===== src/rtl/div_unit_pkg.sv =====
// Shared definitions for the RV32M divide/remainder unit: operation and state
// encodings, plus the translation from the ALU's control codes.
package div_unit_pkg;

    typedef enum logic [1:0] {
        OP_DIV  = 2'b00,
        OP_DIVU = 2'b01,
        OP_REM  = 2'b10,
        OP_REMU = 2'b11
    } div_op_t;

    typedef enum logic [1:0] {
        DS_IDLE = 2'b00,
        DS_CALC = 2'b01,
        DS_FIX  = 2'b10,
        DS_DONE = 2'b11
    } div_state_t;

    // alu_control values of the M-extension divide group
    localparam logic [4:0] ALU_DIV  = 5'b10100;
    localparam logic [4:0] ALU_DIVU = 5'b10101;
    localparam logic [4:0] ALU_REM  = 5'b10110;
    localparam logic [4:0] ALU_REMU = 5'b10111;

    function automatic div_op_t alu_to_div_op(input logic [4:0] alu_ctrl);
        div_op_t op;
        case (alu_ctrl)
            ALU_DIV:  op = OP_DIV;
            ALU_DIVU: op = OP_DIVU;
            ALU_REM:  op = OP_REM;
            ALU_REMU: op = OP_REMU;
            default:  op = OP_DIVU;
        endcase
        return op;
    endfunction

endpackage


===== src/rtl/div_unit.sv =====
// Iterative radix-2 restoring divider for DIV/DIVU/REM/REMU, one quotient bit
// per cycle, with RISC-V divide-by-zero and signed-overflow results applied.
module div_unit
    import div_unit_pkg::*;
#(
    parameter int XLEN = 32
) (
    input  logic            clk_i,
    input  logic            rst_n_i,
    input  logic            start_i,
    input  logic [1:0]      op_i,
    input  logic [XLEN-1:0] dividend_i,
    input  logic [XLEN-1:0] divisor_i,
    output logic            busy_o,
    output logic            valid_o,
    output logic [XLEN-1:0] result_o
);

    localparam int CNT_W = $clog2(XLEN);
    localparam logic [XLEN-1:0] INT_MIN = {1'b1, {(XLEN-1){1'b0}}};

    function automatic logic [XLEN-1:0] negate(input logic [XLEN-1:0] v);
        return (~v) + XLEN'(1);
    endfunction

    function automatic logic [XLEN-1:0] abs_val(input logic signed [XLEN-1:0] v);
        return (v < 0) ? negate(v) : v;
    endfunction

    div_state_t       state_q, state_d;
    div_op_t          op_q, op_d;
    logic [XLEN-1:0]  rem_q, rem_d;
    logic [XLEN-1:0]  quo_q, quo_d;
    logic [XLEN-1:0]  dvs_q, dvs_d;
    logic [CNT_W-1:0] cnt_q, cnt_d;
    logic             q_neg_q, q_neg_d;
    logic             r_neg_q, r_neg_d;
    logic [XLEN-1:0]  result_q, result_d;

    logic signed [XLEN-1:0] dividend_s;
    logic signed [XLEN-1:0] divisor_s;
    div_op_t                op_in;
    logic                   in_signed;
    logic                   in_is_div;
    logic [XLEN:0]          shifted;
    logic [XLEN:0]          diff;
    logic                   trial_ok;

    assign dividend_s = dividend_i;
    assign divisor_s  = divisor_i;
    assign op_in      = div_op_t'(op_i);
    assign in_signed  = (op_in == OP_DIV) || (op_in == OP_REM);
    assign in_is_div  = (op_in == OP_DIV) || (op_in == OP_DIVU);

    // A shifted remainder with its top bit set always exceeds the divisor.
    assign shifted  = {rem_q, quo_q[XLEN-1]};
    assign diff     = shifted - {1'b0, dvs_q};
    assign trial_ok = shifted[XLEN] | ~diff[XLEN];

    always_comb begin
        state_d  = state_q;
        op_d     = op_q;
        rem_d    = rem_q;
        quo_d    = quo_q;
        dvs_d    = dvs_q;
        cnt_d    = cnt_q;
        q_neg_d  = q_neg_q;
        r_neg_d  = r_neg_q;
        result_d = result_q;
        case (state_q)
            DS_IDLE: begin
                if (start_i) begin
                    op_d = op_in;
                    if (divisor_i == '0) begin
                        result_d = in_is_div ? '1 : dividend_i;
                        state_d  = DS_DONE;
                    end else if (in_signed && dividend_i == INT_MIN && divisor_i == '1) begin
                        result_d = in_is_div ? INT_MIN : '0;
                        state_d  = DS_DONE;
                    end else begin
                        rem_d   = '0;
                        quo_d   = in_signed ? abs_val(dividend_s) : dividend_i;
                        dvs_d   = in_signed ? abs_val(divisor_s) : divisor_i;
                        q_neg_d = in_signed & (dividend_i[XLEN-1] ^ divisor_i[XLEN-1]);
                        r_neg_d = in_signed & dividend_i[XLEN-1];
                        cnt_d   = '0;
                        state_d = DS_CALC;
                    end
                end
            end
            DS_CALC: begin
                rem_d = trial_ok ? diff[XLEN-1:0] : shifted[XLEN-1:0];
                quo_d = {quo_q[XLEN-2:0], trial_ok};
                cnt_d = cnt_q + CNT_W'(1);
                if (cnt_q == CNT_W'(XLEN-1)) begin
                    state_d = DS_FIX;
                end
            end
            DS_FIX: begin
                case (op_q)
                    OP_DIV:  result_d = q_neg_q ? negate(quo_q) : quo_q;
                    OP_DIVU: result_d = quo_q;
                    OP_REM:  result_d = r_neg_q ? negate(rem_q) : rem_q;
                    default: result_d = rem_q;
                endcase
                state_d = DS_DONE;
            end
            default: begin
                state_d = DS_IDLE;
            end
        endcase
    end

    always_ff @(posedge clk_i or negedge rst_n_i) begin
        if (!rst_n_i) begin
            state_q  <= DS_IDLE;
            op_q     <= OP_DIV;
            rem_q    <= '0;
            quo_q    <= '0;
            dvs_q    <= '0;
            cnt_q    <= '0;
            q_neg_q  <= 1'b0;
            r_neg_q  <= 1'b0;
            result_q <= '0;
        end else begin
            state_q  <= state_d;
            op_q     <= op_d;
            rem_q    <= rem_d;
            quo_q    <= quo_d;
            dvs_q    <= dvs_d;
            cnt_q    <= cnt_d;
            q_neg_q  <= q_neg_d;
            r_neg_q  <= r_neg_d;
            result_q <= result_d;
        end
    end

    assign busy_o   = (state_q == DS_CALC) || (state_q == DS_FIX);
    assign valid_o  = (state_q == DS_DONE);
    assign result_o = result_q;

endmodule


===== config.mk =====
export PLATFORM = ihp-sg13g2
export DESIGN_NAME = div_unit
export DESIGN_NICKNAME = d
export VERILOG_FILES = /design/src/rtl/div_unit_pkg.sv /design/src/rtl/div_unit.sv
export SDC_FILE = /design/constraint.sdc
export NUM_CORES = 1
export LEC_CHECK = 0
export BUFFER_PORTS_ARGS = -buffer_cell sg13g2_buf_2
export CELL_PAD_IN_SITES_DETAIL_PLACEMENT = 0
export CELL_PAD_IN_SITES_GLOBAL_PLACEMENT = 1
export CORE_AREA = 30 30 248 251
export DETAILED_ROUTE_END_ITERATION = 10
export DIE_AREA = 0 0 278 281
export PLACE_DENSITY_LB_ADDON = 0.1
export SYNTH_ARGS = -nofsm -noshare
export SYNTH_HDL_FRONTEND = slang
export SYNTH_SLANG_ARGS = --single-unit

===== constraint.sdc =====
create_clock -name clk_i -period 2.75 [get_ports clk_i]
set_input_delay 0.4125 -clock clk_i [delete_from_list [all_inputs] [get_ports clk_i]]
set_output_delay 0.4125 -clock clk_i [all_outputs]
set_load 0.005 [all_outputs]

# Yosys cells after proc, flatten, opt, wreduce, memory -nomap -nowiden
# Cells that the tools add are included.
# W data, S select, Z words.
# totals
wordCells	90
register_bits	139
# classes
order_cmp	2
n_reduce_logical	16
bitwise	11
n_mux	31
eq_ne	15
add_sub_neg	6
# ops
cell	count
$mux W32	18
$pmux W32 S2	3
$add A32 B1 Y32 const B	4
$not A32 Y32	4
$pmux W32 S3	1
$eq A32 B32 Y1 const B	2
$lt A32 B1 Y1 const B	2
$sub A33 B32 Y33	1
$logic_not A32 Y1	1
$mux W5	3
$pmux W5 S2	1
$eq A2 B2 Y1 const B	4
$mux W2	4
$ne A2 B2 Y1 const B	4
$reduce_and A4 Y1	2
$eq A2 B1 Y1 const B	3
$logic_not A2 Y1	3
$pmux W2 S3	1
$add A5 B1 Y5 const B	1
$eq A5 B5 Y1 const B	1
$reduce_and A2 Y1	2
$reduce_bool A2 Y1	2
$logic_or A1 B1 Y1	3
$ne A3 B3 Y1 const B	1
6 further kinds	10

# Longest topological paths before layout
# Gate-level depths: netlist of the first run.
# depth
word_depth	8
ltp_mapped	19

# Worst setup path before layout of the first run
# OpenSTA, ideal clock, no wires.
# synth_path
path_kind	input port to flip-flop
from	input port divisor_i[1]
to	register result_q[22] (netlist: result_o[22])
slack_ns	0.306
t_arrival_ns	2.322
setup_ns	0.122
path_buffers	7
stages	16
cell_sequence	buf_8 -> nor4_2 -> and4_1 -> buf_2 -> and4_1 -> buf_2 -> nand4_1 -> buf_4 -> nor4_2 -> nor2b_2 -> buf_8 -> a22oi_1 -> o21ai_1 -> buf_8 -> buf_8 -> mux2_1
# synth_via
elab_chain_cells	4
elab_cells_between_ends	8
# synth_lines
item	line_no	text
start: declaration	div_unit.sv:13	input logic [XLEN-1:0] divisor_i,
$eq A32 B32 Y1 or $logic_not A32 Y1 (tied branches)	div_unit.sv:77, div_unit.sv:74	
$logic_and A1 B1 Y1 or $mux W32 (tied branches)	div_unit.sv:77, div_unit.sv:74	
$ne A3 B3 Y1 (no source line) or $mux W32 (tied branches)	--	
$reduce_and A3 Y1 (no source line) or $pmux W32 S2 (tied branches)	--	
end signal: assignment	div_unit.sv:134	result_q <= result_d;
end: declaration	div_unit.sv:38	logic [XLEN-1:0] result_q, result_d;
# Parallel ways exist; a longest one is shown, timed or not. The select of a mux whose other input is x is not followed.
# A chain may end at the register's enable or synchronous reset.

# Worst setup path in the final report of the first run
# layout_path
from	input port dividend_i[3]
to	register result_q[2] (netlist: result_o[2])
# layout_via
elab_chain_cells	5
# layout_lines
item	line_no	text
start: declaration	div_unit.sv:12	input logic [XLEN-1:0] dividend_i,
$eq A32 B32 Y1	div_unit.sv:77	end else if (in_signed && dividend_i == INT_MIN && divisor_i == '1) begin
$logic_and A1 B1 Y1 (2 in a row)	div_unit.sv:77	
$ne A3 B3 Y1 (no source line)	--	
$reduce_and A3 Y1 (no source line)	--	
# Every way passes these cells.

==> metrics.txt, run 1 <==
status=finished, violations left; violations in the final reports=fanout limit; core box area=between 0.04 and 0.05 sq mm; crit path capture type=flip-flop; CTS H-tree lvls=5; DRT antenna net count=0; Fin Clk Skew=13.64 ps; fin nets=between 1500 and 2000; clock power share=0.195; initial core utilization=0.4705; Int Pwr=0.008182 W; Worst-path clk slew=around 30 ps; CP max-delay cell=nand4_1; Leakage=1582 nW; DIE WIDTH=around 280 microns; Least-Margin Pin Slew=roughly 440 ps; Switching Share=0.3629; Peak supply drop=0.01840 V; fraction of layout cells with a size suffix above 1=0.1087; Vias/cell=between 6 and 7; total clock buffers created by CTS=49; Tap Count=0; Layout area overhead=7.855%; worst stage delay on the critical path=approximately 340 ps; Inst Count DP=1778; fin crit period=roughly 2500 ps; Buffers on Ports=102; # IOs=103; # rows=between 50 and 60; die area=0.07812 sq mm; Netlist cell types=35; final hold violations=0; Logic pwr share=0.443; DRC viols=0; max-fanout violation count=1; P_sw=approximately 0.0047 W; Power Dens Cells=530.9 mW/mm^2; count of mapped cells out of synthesis=~1700; Seq pwr share=0.362; CP startpoint kind=primary input; largest net degree at the start of global routing=17; antenna violations before repair=0; Max-cap violations=0; Hold Path Class=primary input to flip-flop; Setup CP Type=primary input to flip-flop; flops & latches, synth=approximately 140; Synth Area per Inst=between 10 and 15 sq um; number of global-route vias before repair=~12000; antenna diode count=0; Routed WL per cell=around 28 microns; Data arrival, critical path=~2800 ps; Die H=281 microns; PostCTS Resize Cnt=0; clk buf depth=3; first-pass GRT wire length=approximately 79000 microns; f_max=~390 MHz; Relative slew margins=0.8233; clock root buffer=buf_8; Final Max Tran Viols=0; Post-Syn Nets=about 1800; Worst-Skew Late Latency=roughly 380 ps; register area share after synthesis=0.3036; Yosys warning count=1; gr ovfl total=0; Post-Syn Area=0.02243 sq mm; drt initial violations=566; total power=approximately 0.013 W; Clock Sinks=139; post-placement cell area=between 0.02 and 0.025 sq mm; Post-CTS Hold Buffers=0; router iterations before antenna repair=5; setup_tns=0 ps; via count=11590; Worst R2R Setup Slack=240 ps; required time of the worst setup path=approximately 3000 ps; post-detail-place hpwl=~43000 microns; crit path cell chain=buf_2 > nor4_2 > nand4_1 > nor4_2 > nand2_1 > or2_1 > nor4_2 > buf_8 > a22oi_1 > o21ai_1 > buf_8 > buf_1 > mux2_1; Post-synth top flop=dfrbpq_1; RSZ-0062 raised after global routing=false; cell area after layout=0.02419 sq mm; overall routed net length=between 50000 and 60000 microns; Routability Congestion=0.5079; non-filler cells, final=roughly 1800; crit path max fanout=8; GRT Overall Usage=0.08560; CTS tree=built; Tcrit/Tclk final=0.9237; final setup fails=0; cell mode on critical path=nor4_2
## kinds of logic after synthesis
group | count (synthesis) | share of synthesized area
simple gates | 675 | 0.2646
compound gates | 418 | 0.1847
buf+inv | 310 | 0.1216
xor+xnor | 154 | 0.09966
flops | 139 | 0.3036
mux | 32 | 0.02589
## synth_stat cells, types with 2 or more instances
| master | n | area share |
|---|---|---|
| buf_8 | 18 | 0.019 |
| and3_1 | 6 | 0.0034 |
| or3_1 | 8 | 0.0045 |
| xor2_1 | 43 | 0.028 |
| nor3_2 | 9 | 0.0066 |
| buf_1 | 167 | 0.054 |
| nand2_1 | 185 | 0.060 |
| mux2_1 | 32 | 0.026 |
| buf_2 | 38 | 0.015 |
| nor4_1 | 22 | 0.011 |
| and4_1 | 8 | 0.0052 |
| a221oi_1 | 41 | 0.027 |
| or4_1 | 10 | 0.0065 |
| a21o_1 | 24 | 0.014 |
| nor2b_1 | 38 | 0.015 |
| xnor2_1 | 111 | 0.072 |
| nor3_1 | 39 | 0.016 |
| and2_1 | 27 | 0.011 |
| a21oi_1 | 139 | 0.056 |
| a22oi_1 | 16 | 0.0077 |
| or2_1 | 13 | 0.0053 |
| a21oi_2 | 2 | 0.0013 |
| buf_4 | 18 | 0.012 |
| nand3b_1 | 10 | 0.0057 |
| nand3_1 | 40 | 0.016 |
| inv_1 | 66 | 0.016 |
| buf_16 | 2 | 0.0040 |
| dfrbpq_1 | 139 | 0.30 |
| nand4_1 | 25 | 0.012 |
| nor2_1 | 162 | 0.052 |
| nand2b_1 | 64 | 0.026 |
| o21ai_1 | 196 | 0.079 |
| nor4_2 | 8 | 0.0078 |
## what timing repair did
action                                  CTS  global route
endpoints found under the hold margin     0             0
setup buffers                             0             2
endpoints found under the setup margin    0           103
## worst paths after layout
kind                                           from                  endpoint  cells after the start
max                                   dividend_i[3]   result_o[2]$_DFFE_PN0P_                     13
min in group asynchronous                   rst_n_i     rem_q[26]$_DFFE_PN0P_                      2
min reg2reg                result_o[24]$_DFFE_PN0P_  result_o[24]$_DFFE_PN0P_                      2
max reg2reg                    rem_q[0]$_DFFE_PN0P_     rem_q[28]$_DFFE_PN0P_                     15
min                                         start_i    state_q[0]$_DFFE_PN0P_                      3
max in group asynchronous                   rst_n_i  result_o[11]$_DFFE_PN0P_                      4
## area by class of cell
type                       count  area (sq um)
clock buffer                  49          1504
clock inverter                11         59.88
fill                        2894         23480
inverter                      67         393.7
multi-input combinational   1279         12890
sequential                   139          6809
timing repair buffer         295          2531
## layout by cell type, fill, tap and decap left out, types with 13 or more instances in the layout
| cell type | synthesis | routed |
|---|---|---|
| nand2_1 | 185 | 185 |
| a221oi_1 | 41 | 41 |
| o21ai_1 | 196 | 196 |
| xnor2_1 | 111 | 111 |
| a21oi_1 | 139 | 139 |
| nor3_1 | 39 | 39 |
| dfrbpq_1 | 139 | 139 |
| nor2b_1 | 38 | 38 |
| or2_1 | 13 | 13 |
| mux2_1 | 32 | 32 |
| nor4_1 | 22 | 22 |
| nand2b_1 | 64 | 64 |
| and2_1 | 27 | 27 |
| nor2_1 | 162 | 162 |
| xor2_1 | 43 | 43 |
| buf_2 | 38 | 119 |
| a22oi_1 | 16 | 16 |
| a21o_1 | 24 | 24 |
| inv_1 | 66 | 77 |
| nand3_1 | 40 | 40 |
| buf_16 | 2 | 17 |
| nand4_1 | 25 | 25 |
| buf_8 | 18 | 40 |
| buf_1 | 167 | 165 |
## per-stage QoR
step	utilization	hold slack (ps)	worst slack (ps)
global placement	0.4740	270.3	-286.8
floorplan	-	262.4	306.4
CTS	0.5068	221.2	82.56
detailed placement	0.4740	276.3	-324.5
finish	0.5075	250.6	209.8
global route	0.5075	217.6	57.09
## flip-flops by register name, indices dropped and copies added (netlist names)
signal    cells
cnt_q         5
dvs_q        32
op_q          2
q_neg_q       1
quo_q        32
r_neg_q       1
rem_q        32
result_o     32
state_q       2
## worst max-delay path, delay by kind of cell
kind	cells	cell delay (ps)
and+or+nand+nor	6	1280
buffers and inverters	4	580
AOI/OAI and AO/OA	2	300
muxes	1	210
## routing by layer
layer / track usage / part of all wire / wire length [microns]
Metal4: 0.001516 / 0.024 / 1248
Metal5: 0 / 0 / 0
Metal3: 0.1452 / 0.46 / 23960
Metal2: 0.2006 / 0.51 / 26390
## power groups by stage
stage | clock [W] | sequential, W | combinational (W)
6_report | 0.00251 | 0.00465 | 0.00569
5_1_grt | 0.00264 | 0.00476 | 0.00636
4_1_cts | 0.00253 | 0.00466 | 0.00567
3_5_place_dp | 0 | 0.00468 | 0.00564
3_3_place_gp | 0 | 0.00467 | 0.00559
2_1_floorplan | 0 | 0.00408 | 0.00502
Note: power is estimated with default switching activity, not from simulation.
==> inputs of run 2 (changes only) <==
==> constraint.sdc (replaced) <==
create_clock -name clk_i -period 2.4 [get_ports clk_i]
set_input_delay 0.36 -clock clk_i [delete_from_list [all_inputs] [get_ports clk_i]]
set_output_delay 0.36 -clock clk_i [all_outputs]
set_load 0.005 [all_outputs]
==> run 2 against run 1 <==
Against the previous run: the flow still finishes with violations (fanout limit); worst setup slack got worse by 37 ps; die area did not move; first-iteration DRC count rose by 14%; clock-buffer cell count did not move; critical endpoint is now result_o[31]$_DFFE_PN0P_; largest cell class unchanged; largest power group unchanged.
==> metrics.txt, run 2 (synthesized netlist as in run 1, its figures left out) <==
antenna diode count=0 (unchanged); Power Dens Cells=605.7 mW/mm^2 (+14%); clock power share=0.192 (-0.003); Data arrival, critical path=2480 ps (-310 ps); Fin Clk Skew=11.79 ps (-1.851 ps); final hold violations=0 (unchanged); Int Pwr=0.009588 W (+17%); # rows=58 (unchanged); commonest cells after routing, fill and taps aside=buf_1, o21ai_1, nand2_1, nor2_1, dfrbpq_1; Switching Share=0.3645 (+0.001622); Clock Sinks=139 (unchanged); Final Max Tran Viols=0 (unchanged); DRC viols=0 (unchanged); setup ws final=173.0 ps (-36.78 ps); total clock buffers created by CTS=49 (unchanged); fin nets=1959 (+3.1%); Buffers on Ports=102 (unchanged); CTS tree=built; DRT Metal2 WL=27000 microns (+2.3%); dpl ws=-45.00 ps (+279.5 ps); Vias/cell=6.265 (-0.57%); Layout area overhead=11.07%; Max-cap violations=0 (unchanged); status=finished, violations left; via count=11900 (+2.6%); post-placement cell area=0.02331 sq mm (+3.2%); Logic pwr share=0.463 (+0.020); Least-Margin Pin Slew=571.7 ps (+128.7 ps); GRT Overall Usage=0.08832 (+0.002724); Post-CTS Hold Buffers=0 (unchanged); Peak supply drop=0.02178 V (+18%); final core occ=0.5226 (+0.01511); initial core utilization=0.4705 (unchanged); overall routed net length=53180 microns (+3.1%); die area=0.07812 sq mm (unchanged); RSZ-0062 raised after global routing=false; required time of the worst setup path=2660 ps (-340 ps); Hold Path Class=primary input to flip-flop; largest net degree at the start of global routing=17 (unchanged); CTS H-tree lvls=5 (unchanged); Tcrit/Tclk final=0.9279; Routed WL per cell=28.01 microns (-0.14%); DIE WIDTH=278 microns (unchanged); Tap Count=0 (unchanged); first-pass GRT wire length=81360 microns (+3.0%); clock root buffer=buf_8; gr ovfl total=0 (unchanged); antenna violations before repair=0 (unchanged); # IOs=103 (unchanged); violations in the final reports=fanout limit; Seq pwr share=0.345 (-0.017); core box area=0.04767 sq mm (unchanged); post-detail-place hpwl=43670 microns (+2.6%); Worst-path clk slew=30 ps (about the same); crit path capture type=flip-flop; Routability Congestion=0.5128 (+0.96%); leading cell type in the layout, fill and taps excluded=buf_1; drt initial violations=646 (+14%); Setup CP Type=flip-flop to flip-flop; max-fanout violation count=1 (unchanged); Relative slew margins=0.7720 (-0.05133); CP startpoint kind=flip-flop; crit path max fanout=5 (-3); clk buf depth=3 (unchanged); Leakage=1534 nW (-3.1%); fraction of layout cells with a size suffix above 1=0.1195 (+0.01084); router iterations before antenna repair=5 (unchanged); P_sw=0.005500 W (+18%); Metal3 Wirelength=24740 microns (+3.2%); number of global-route vias before repair=12150 (+1.9%); final setup fails=0 (unchanged); Worst-Skew Late Latency=380 ps (about the same); fin crit period=between 2000 and 2500 ps; DRT antenna net count=0 (unchanged); Die H=281 microns (unchanged); f_max=approximately 450 MHz; wire length on Metal4=1422 microns (+14%); cell area after layout=0.02491 sq mm (+3.0%)
-- run 2: cell count changes in the layout (fill, tap and decap cells not counted) --
| cell | change |
|---|---|
| buf_8 | +12 |
| a21oi_1 | -2 |
| buf_1 | +35 |
| nor4_2 | +1 |
| a21oi_2 | +2 |
| buf_16 | +1 |
| buf_4 | +3 |
| buf_2 | +8 |
| nor4_1 | -1 |
-- run 2: worst paths after layout --
path / start / endpoint / slack (ps) / cells past startpoint
worst min-delay path: start_i / state_q[0]$_DFFE_PN0P_ / 200 / 3
max in group asynchronous: rst_n_i / quo_q[6]$_DFFE_PN0P_ / 1450 / 4
worst max-delay path: quo_q[3]$_DFFE_PN0P_ / result_o[31]$_DFFE_PN0P_ / 170 / 13
min in group asynchronous: rst_n_i / quo_q[27]$_DFFE_PN0P_ / 240 / 1
worst max register to register: quo_q[3]$_DFFE_PN0P_ / result_o[31]$_DFFE_PN0P_ / 170 / 13
worst min register to register: result_o[4]$_DFFE_PN0P_ / result_o[4]$_DFFE_PN0P_ / 280 / 2
-- run 2: area by class of cell --
type / count / area [sq um]
multi-input combinational: 1279 / 12910
sequential: 139 / 6809
clock buffer: 49 / 1504
timing repair buffer: 354 / 3230
inverter: 67 / 393.7
clock inverter: 11 / 59.88
fill: 2909 / 22760
-- run 2: timing repair --
action                     in CTS  in global routing
setup endpoints to repair       0                  3
setup buffers                   0                  1
gates resized for setup         0                  3
-- run 2: routing by layer --
layer | part of all wire | GRT usage | up-vias
Metal5 | 0.00043 | 0 | -
Metal4 | 0.027 | 0.0002165 | 2
Metal3 | 0.47 | 0.1492 | 257
Metal2 | 0.51 | 0.2091 | 5445
Metal1 | - | - | 6194
-- run 2: critical path, cell delays in order (launching register included) --
cell      delay, ps
dfrbpq_1        220
or4_1           180
or4_1           200
nor4_2          100
buf_2           140
and4_1          230
nor2b_1         170
nand3_1         120
buf_4           100
nor2_1          120
nor4_1           80
nor4_1          190
a21oi_2         130
mux2_1          130
-- run 2: stage by stage --
step / cells / setup TNS (ps) / hold WS (ps) / total power (W)
3_5_place_dp: 1838 / -751.8 / 276.5 / 0.01214
2_1_floorplan: 1728 / 0 / 262.4 / 0.01043
4_1_cts: 1898 / 0 / 173.5 / 0.01509
6_report: 1899 / 0 / 200.4 / 0.01509
5_1_grt: 1899 / 0 / 167.5 / 0.01616
3_3_place_gp: 1838 / -39.69 / 270.8 / 0.01204
-- run 2: power groups by stage --
stage               clock, W  sequential, W  combinational [W]
detailed placement         0        0.00522            0.00691
finish               0.00290        0.00520            0.00698
floorplan                  0        0.00468            0.00575
CTS                  0.00293        0.00521            0.00695
global route         0.00306        0.00531            0.00779
global placement           0        0.00522            0.00683
==> inputs of run 3 (changes only) <==
--- a/config.mk
+++ b/config.mk
@@ -11,7 +11,8 @@
 export CORE_AREA = 30 30 248 251
 export DETAILED_ROUTE_END_ITERATION = 10
 export DIE_AREA = 0 0 278 281
-export PLACE_DENSITY_LB_ADDON = 0.1
+export GPL_TIMING_DRIVEN = 0
+export PLACE_DENSITY = 0.89
 export SYNTH_ARGS = -nofsm -noshare
 export SYNTH_HDL_FRONTEND = slang
 export SYNTH_SLANG_ARGS = --single-unit
==> run 3 against run 2 <==
Against the previous run: the run still ends with fanout limit unresolved; via count grew 11%; global-route usage increased by 1.1 points; sequential power shrank 8.3%; critical endpoint is now rem_q[14]$_DFFE_PN0P_; sequential share of layout area decreased by 1.6 points; clock power about the same; critical path depth rose by 5; cell count rose by 6.2%; clock-buffer cell count is the same; wire length increased by 14%; clock skew decreased by 1.2 ps; worst setup slack got worse by 98 ps; sequential cell count is the same.
==> metrics.txt, run 3 (synthesized netlist as in run 1, its figures left out) <==
drt initial violations=1068 (+65%); fraction of layout cells with a size suffix above 1=0.1438 (+0.02431); Post-CTS Hold Buffers=0 (unchanged); post-placement cell area=0.02394 sq mm (+2.7%); total power=0.01608 W (+6.6%); clock power share=0.181 (-0.011); Fin Clk Skew=10.56 ps (-1.234 ps); fin crit period=2325 ps (+97.63 ps); Vias/cell=6.572 (+4.9%); Clock Sinks=139 (unchanged); Relative slew margins=0.8366 (+0.06457); Die H=281 microns (unchanged); clock root buffer=buf_8; CTS H-tree lvls=5 (unchanged); fin nets=2076 (+6.0%); DIE WIDTH=278 microns (unchanged); Routed WL per cell=30.11 microns (+7.5%); Power Dens Cells=608.6 mW/mm^2 (+0.48%); Leakage=1493 nW (-2.7%); final hold violations=0 (unchanged); Setup CP Type=flip-flop to flip-flop; Peak supply drop=0.01346 V (-38%); router iterations before antenna repair=5 (unchanged); Data arrival, critical path=2570 ps (+90 ps); leading cell type in the layout, fill and taps excluded=buf_1; Hold Path Class=primary input to flip-flop; hold depth=2 (-1); Logic pwr share=0.523 (+0.060); commonest cells after routing, fill and taps aside=buf_1, o21ai_1, nand2_1, nor2_1, dfrbpq_1; CP Depth=18 (+5); final core occ=0.5544 (+0.03178); antenna diode count=0 (unchanged); clk buf depth=3 (unchanged); die area=0.07812 sq mm (unchanged); cell area after layout=0.02643 sq mm (+6.1%); number of global-route vias before repair=12680 (+4.4%); Buffers on Ports=73 (-28%); crit path capture type=flip-flop; Worst-Skew Late Latency=380 ps (about the same); status=finished, violations left; f_max=430.2 MHz (-4.2%); antenna violations before repair=0 (unchanged); dpl ws=-1257 ps (-1212 ps); setup ws final=75.38 ps (-97.63 ps); # IOs=103 (unchanged); Worst-path clk slew=30 ps (about the same); gr ovfl total=0 (unchanged); overall routed net length=60700 microns (+14%); CP max-delay cell=a221oi_1; crit path cell chain=buf_8 > nor2b_2 > a21oi_2 > a221oi_1 > o21ai_1 > buf_4 > nor3_2 > o21ai_1 > buf_4 > a22oi_1 > buf_1 > nor2_2 > buf_8 > buf_8 > buf_16 > a221oi_1 > xnor2_1 > o21ai_1; largest net degree at the start of global routing=17 (unchanged); Int Pwr=0.01015 W (+5.9%); DRT antenna net count=0 (unchanged); DRC viols=0 (unchanged); Max-cap violations=0 (unchanged); # rows=58 (unchanged); CTS tree=built; Least-Margin Pin Slew=409.8 ps (-161.9 ps); first-pass GRT wire length=89670 microns (+10%); via count=13250 (+11%); Routability Congestion=0.5181 (+1.0%); total clock buffers created by CTS=49 (unchanged); Tcrit/Tclk final=0.9686 (+0.04068); CP startpoint kind=flip-flop; Tap Count=0 (unchanged); Final Max Tran Viols=0 (unchanged); P_sw=0.005932 W (+7.9%); initial core utilization=0.4705 (unchanged); WHS=190.1 ps (-10.33 ps); required time of the worst setup path=2640 ps (-20 ps); critical path's top delay family=compound AO/OA/AOI/OAI gates; fill count=2706 (-7.0%); Layout area overhead=17.82%; reg2reg path depth=18 (+5); post-detail-place hpwl=48850 microns (+12%); Seq pwr share=0.297 (-0.048); max-fanout violation count=1 (unchanged); worst stage delay on the critical path=200 ps (-30 ps); Switching Share=0.3688 (+0.004343); violations in the final reports=fanout limit; final setup fails=0 (unchanged); RSZ-0062 raised after global routing=true; CP bufs+invs=7 (+5); GRT Overall Usage=0.09887 (+0.01055); core box area=0.04767 sq mm (unchanged); crit path max fanout=8 (+3)
-- run 3: cell type report --
cell class,instances,area (sq um),area share
Multi-Input combinational cell,1279,13020,0.4927
Sequential cell,139,6813,0.2578
Clock inverter,11,59.88,0.002266
Timing Repair Buffer,238,2301,0.08706
Clock buffer,49,1504,0.05692
Inverter,67,399.2,0.01510
Buffer,233,2330,0.08816
-- run 3: path summary, 6_finish.rpt --
check / from / slack, ps / end
hold / removal: divisor_i[0] / 190 / dvs_q[0]$_DFFE_PN0P_
max in group asynchronous: rst_n_i / 1310 / dvs_q[21]$_DFFE_PN0P_
setup reg to reg: rem_q[0]$_DFFE_PN0P_ / 80 / rem_q[14]$_DFFE_PN0P_
hold reg to reg: result_o[9]$_DFFE_PN0P_ / 280 / result_o[9]$_DFFE_PN0P_
min in group asynchronous: rst_n_i / 520 / rem_q[20]$_DFFE_PN0P_
setup / recovery: rem_q[0]$_DFFE_PN0P_ / 80 / rem_q[14]$_DFFE_PN0P_
-- run 3: worst register-to-register path, stage delays in order, from the launching register on --
cell and delay (ps):
dfrbpq_2 190, buf_8 80, nor2b_2 120, a21oi_2 80, a221oi_1 200, o21ai_1 120
buf_4 120, nor3_2 150, o21ai_1 110, buf_4 100, a22oi_1 160, buf_1 120
nor2_2 40, buf_8 90, buf_8 80, buf_16 70, a221oi_1 170, xnor2_1 130
o21ai_1 70
-- run 3: what timing repair did --
action	4_1_cts	5_1_grt
gates resized for setup	50	66
setup buffers	15	34
setup endpoints to repair	136	97
pin swaps	14	32
-- run 3: power groups by stage --
stage / Sequential, W / Clock, W / Combinational [W]
floorplan: 0.00468 / 0 / 0.00575
global placement: 0.00472 / 0 / 0.00729
detailed placement: 0.00472 / 0 / 0.00776
CTS: 0.00472 / 0.00291 / 0.00793
global route: 0.00483 / 0.00302 / 0.00916
finish: 0.00477 / 0.00290 / 0.00841
-- run 3: layer usage --
metal	wire length (microns)	part of all wire	track usage
Metal2	27840	0.46	0.2340
Metal3	27320	0.45	0.1619
Metal5	129	0.0021	0
Metal4	5407	0.089	0.006604
-- run 3: stage by stage --
stage	TNS, ps	std cells
after floorplan	0	1728
after global placement	-75610	1801
after detailed placement	-121990	1918
after CTS	0	1992
after global routing	-316.8	2016
final	0	2016
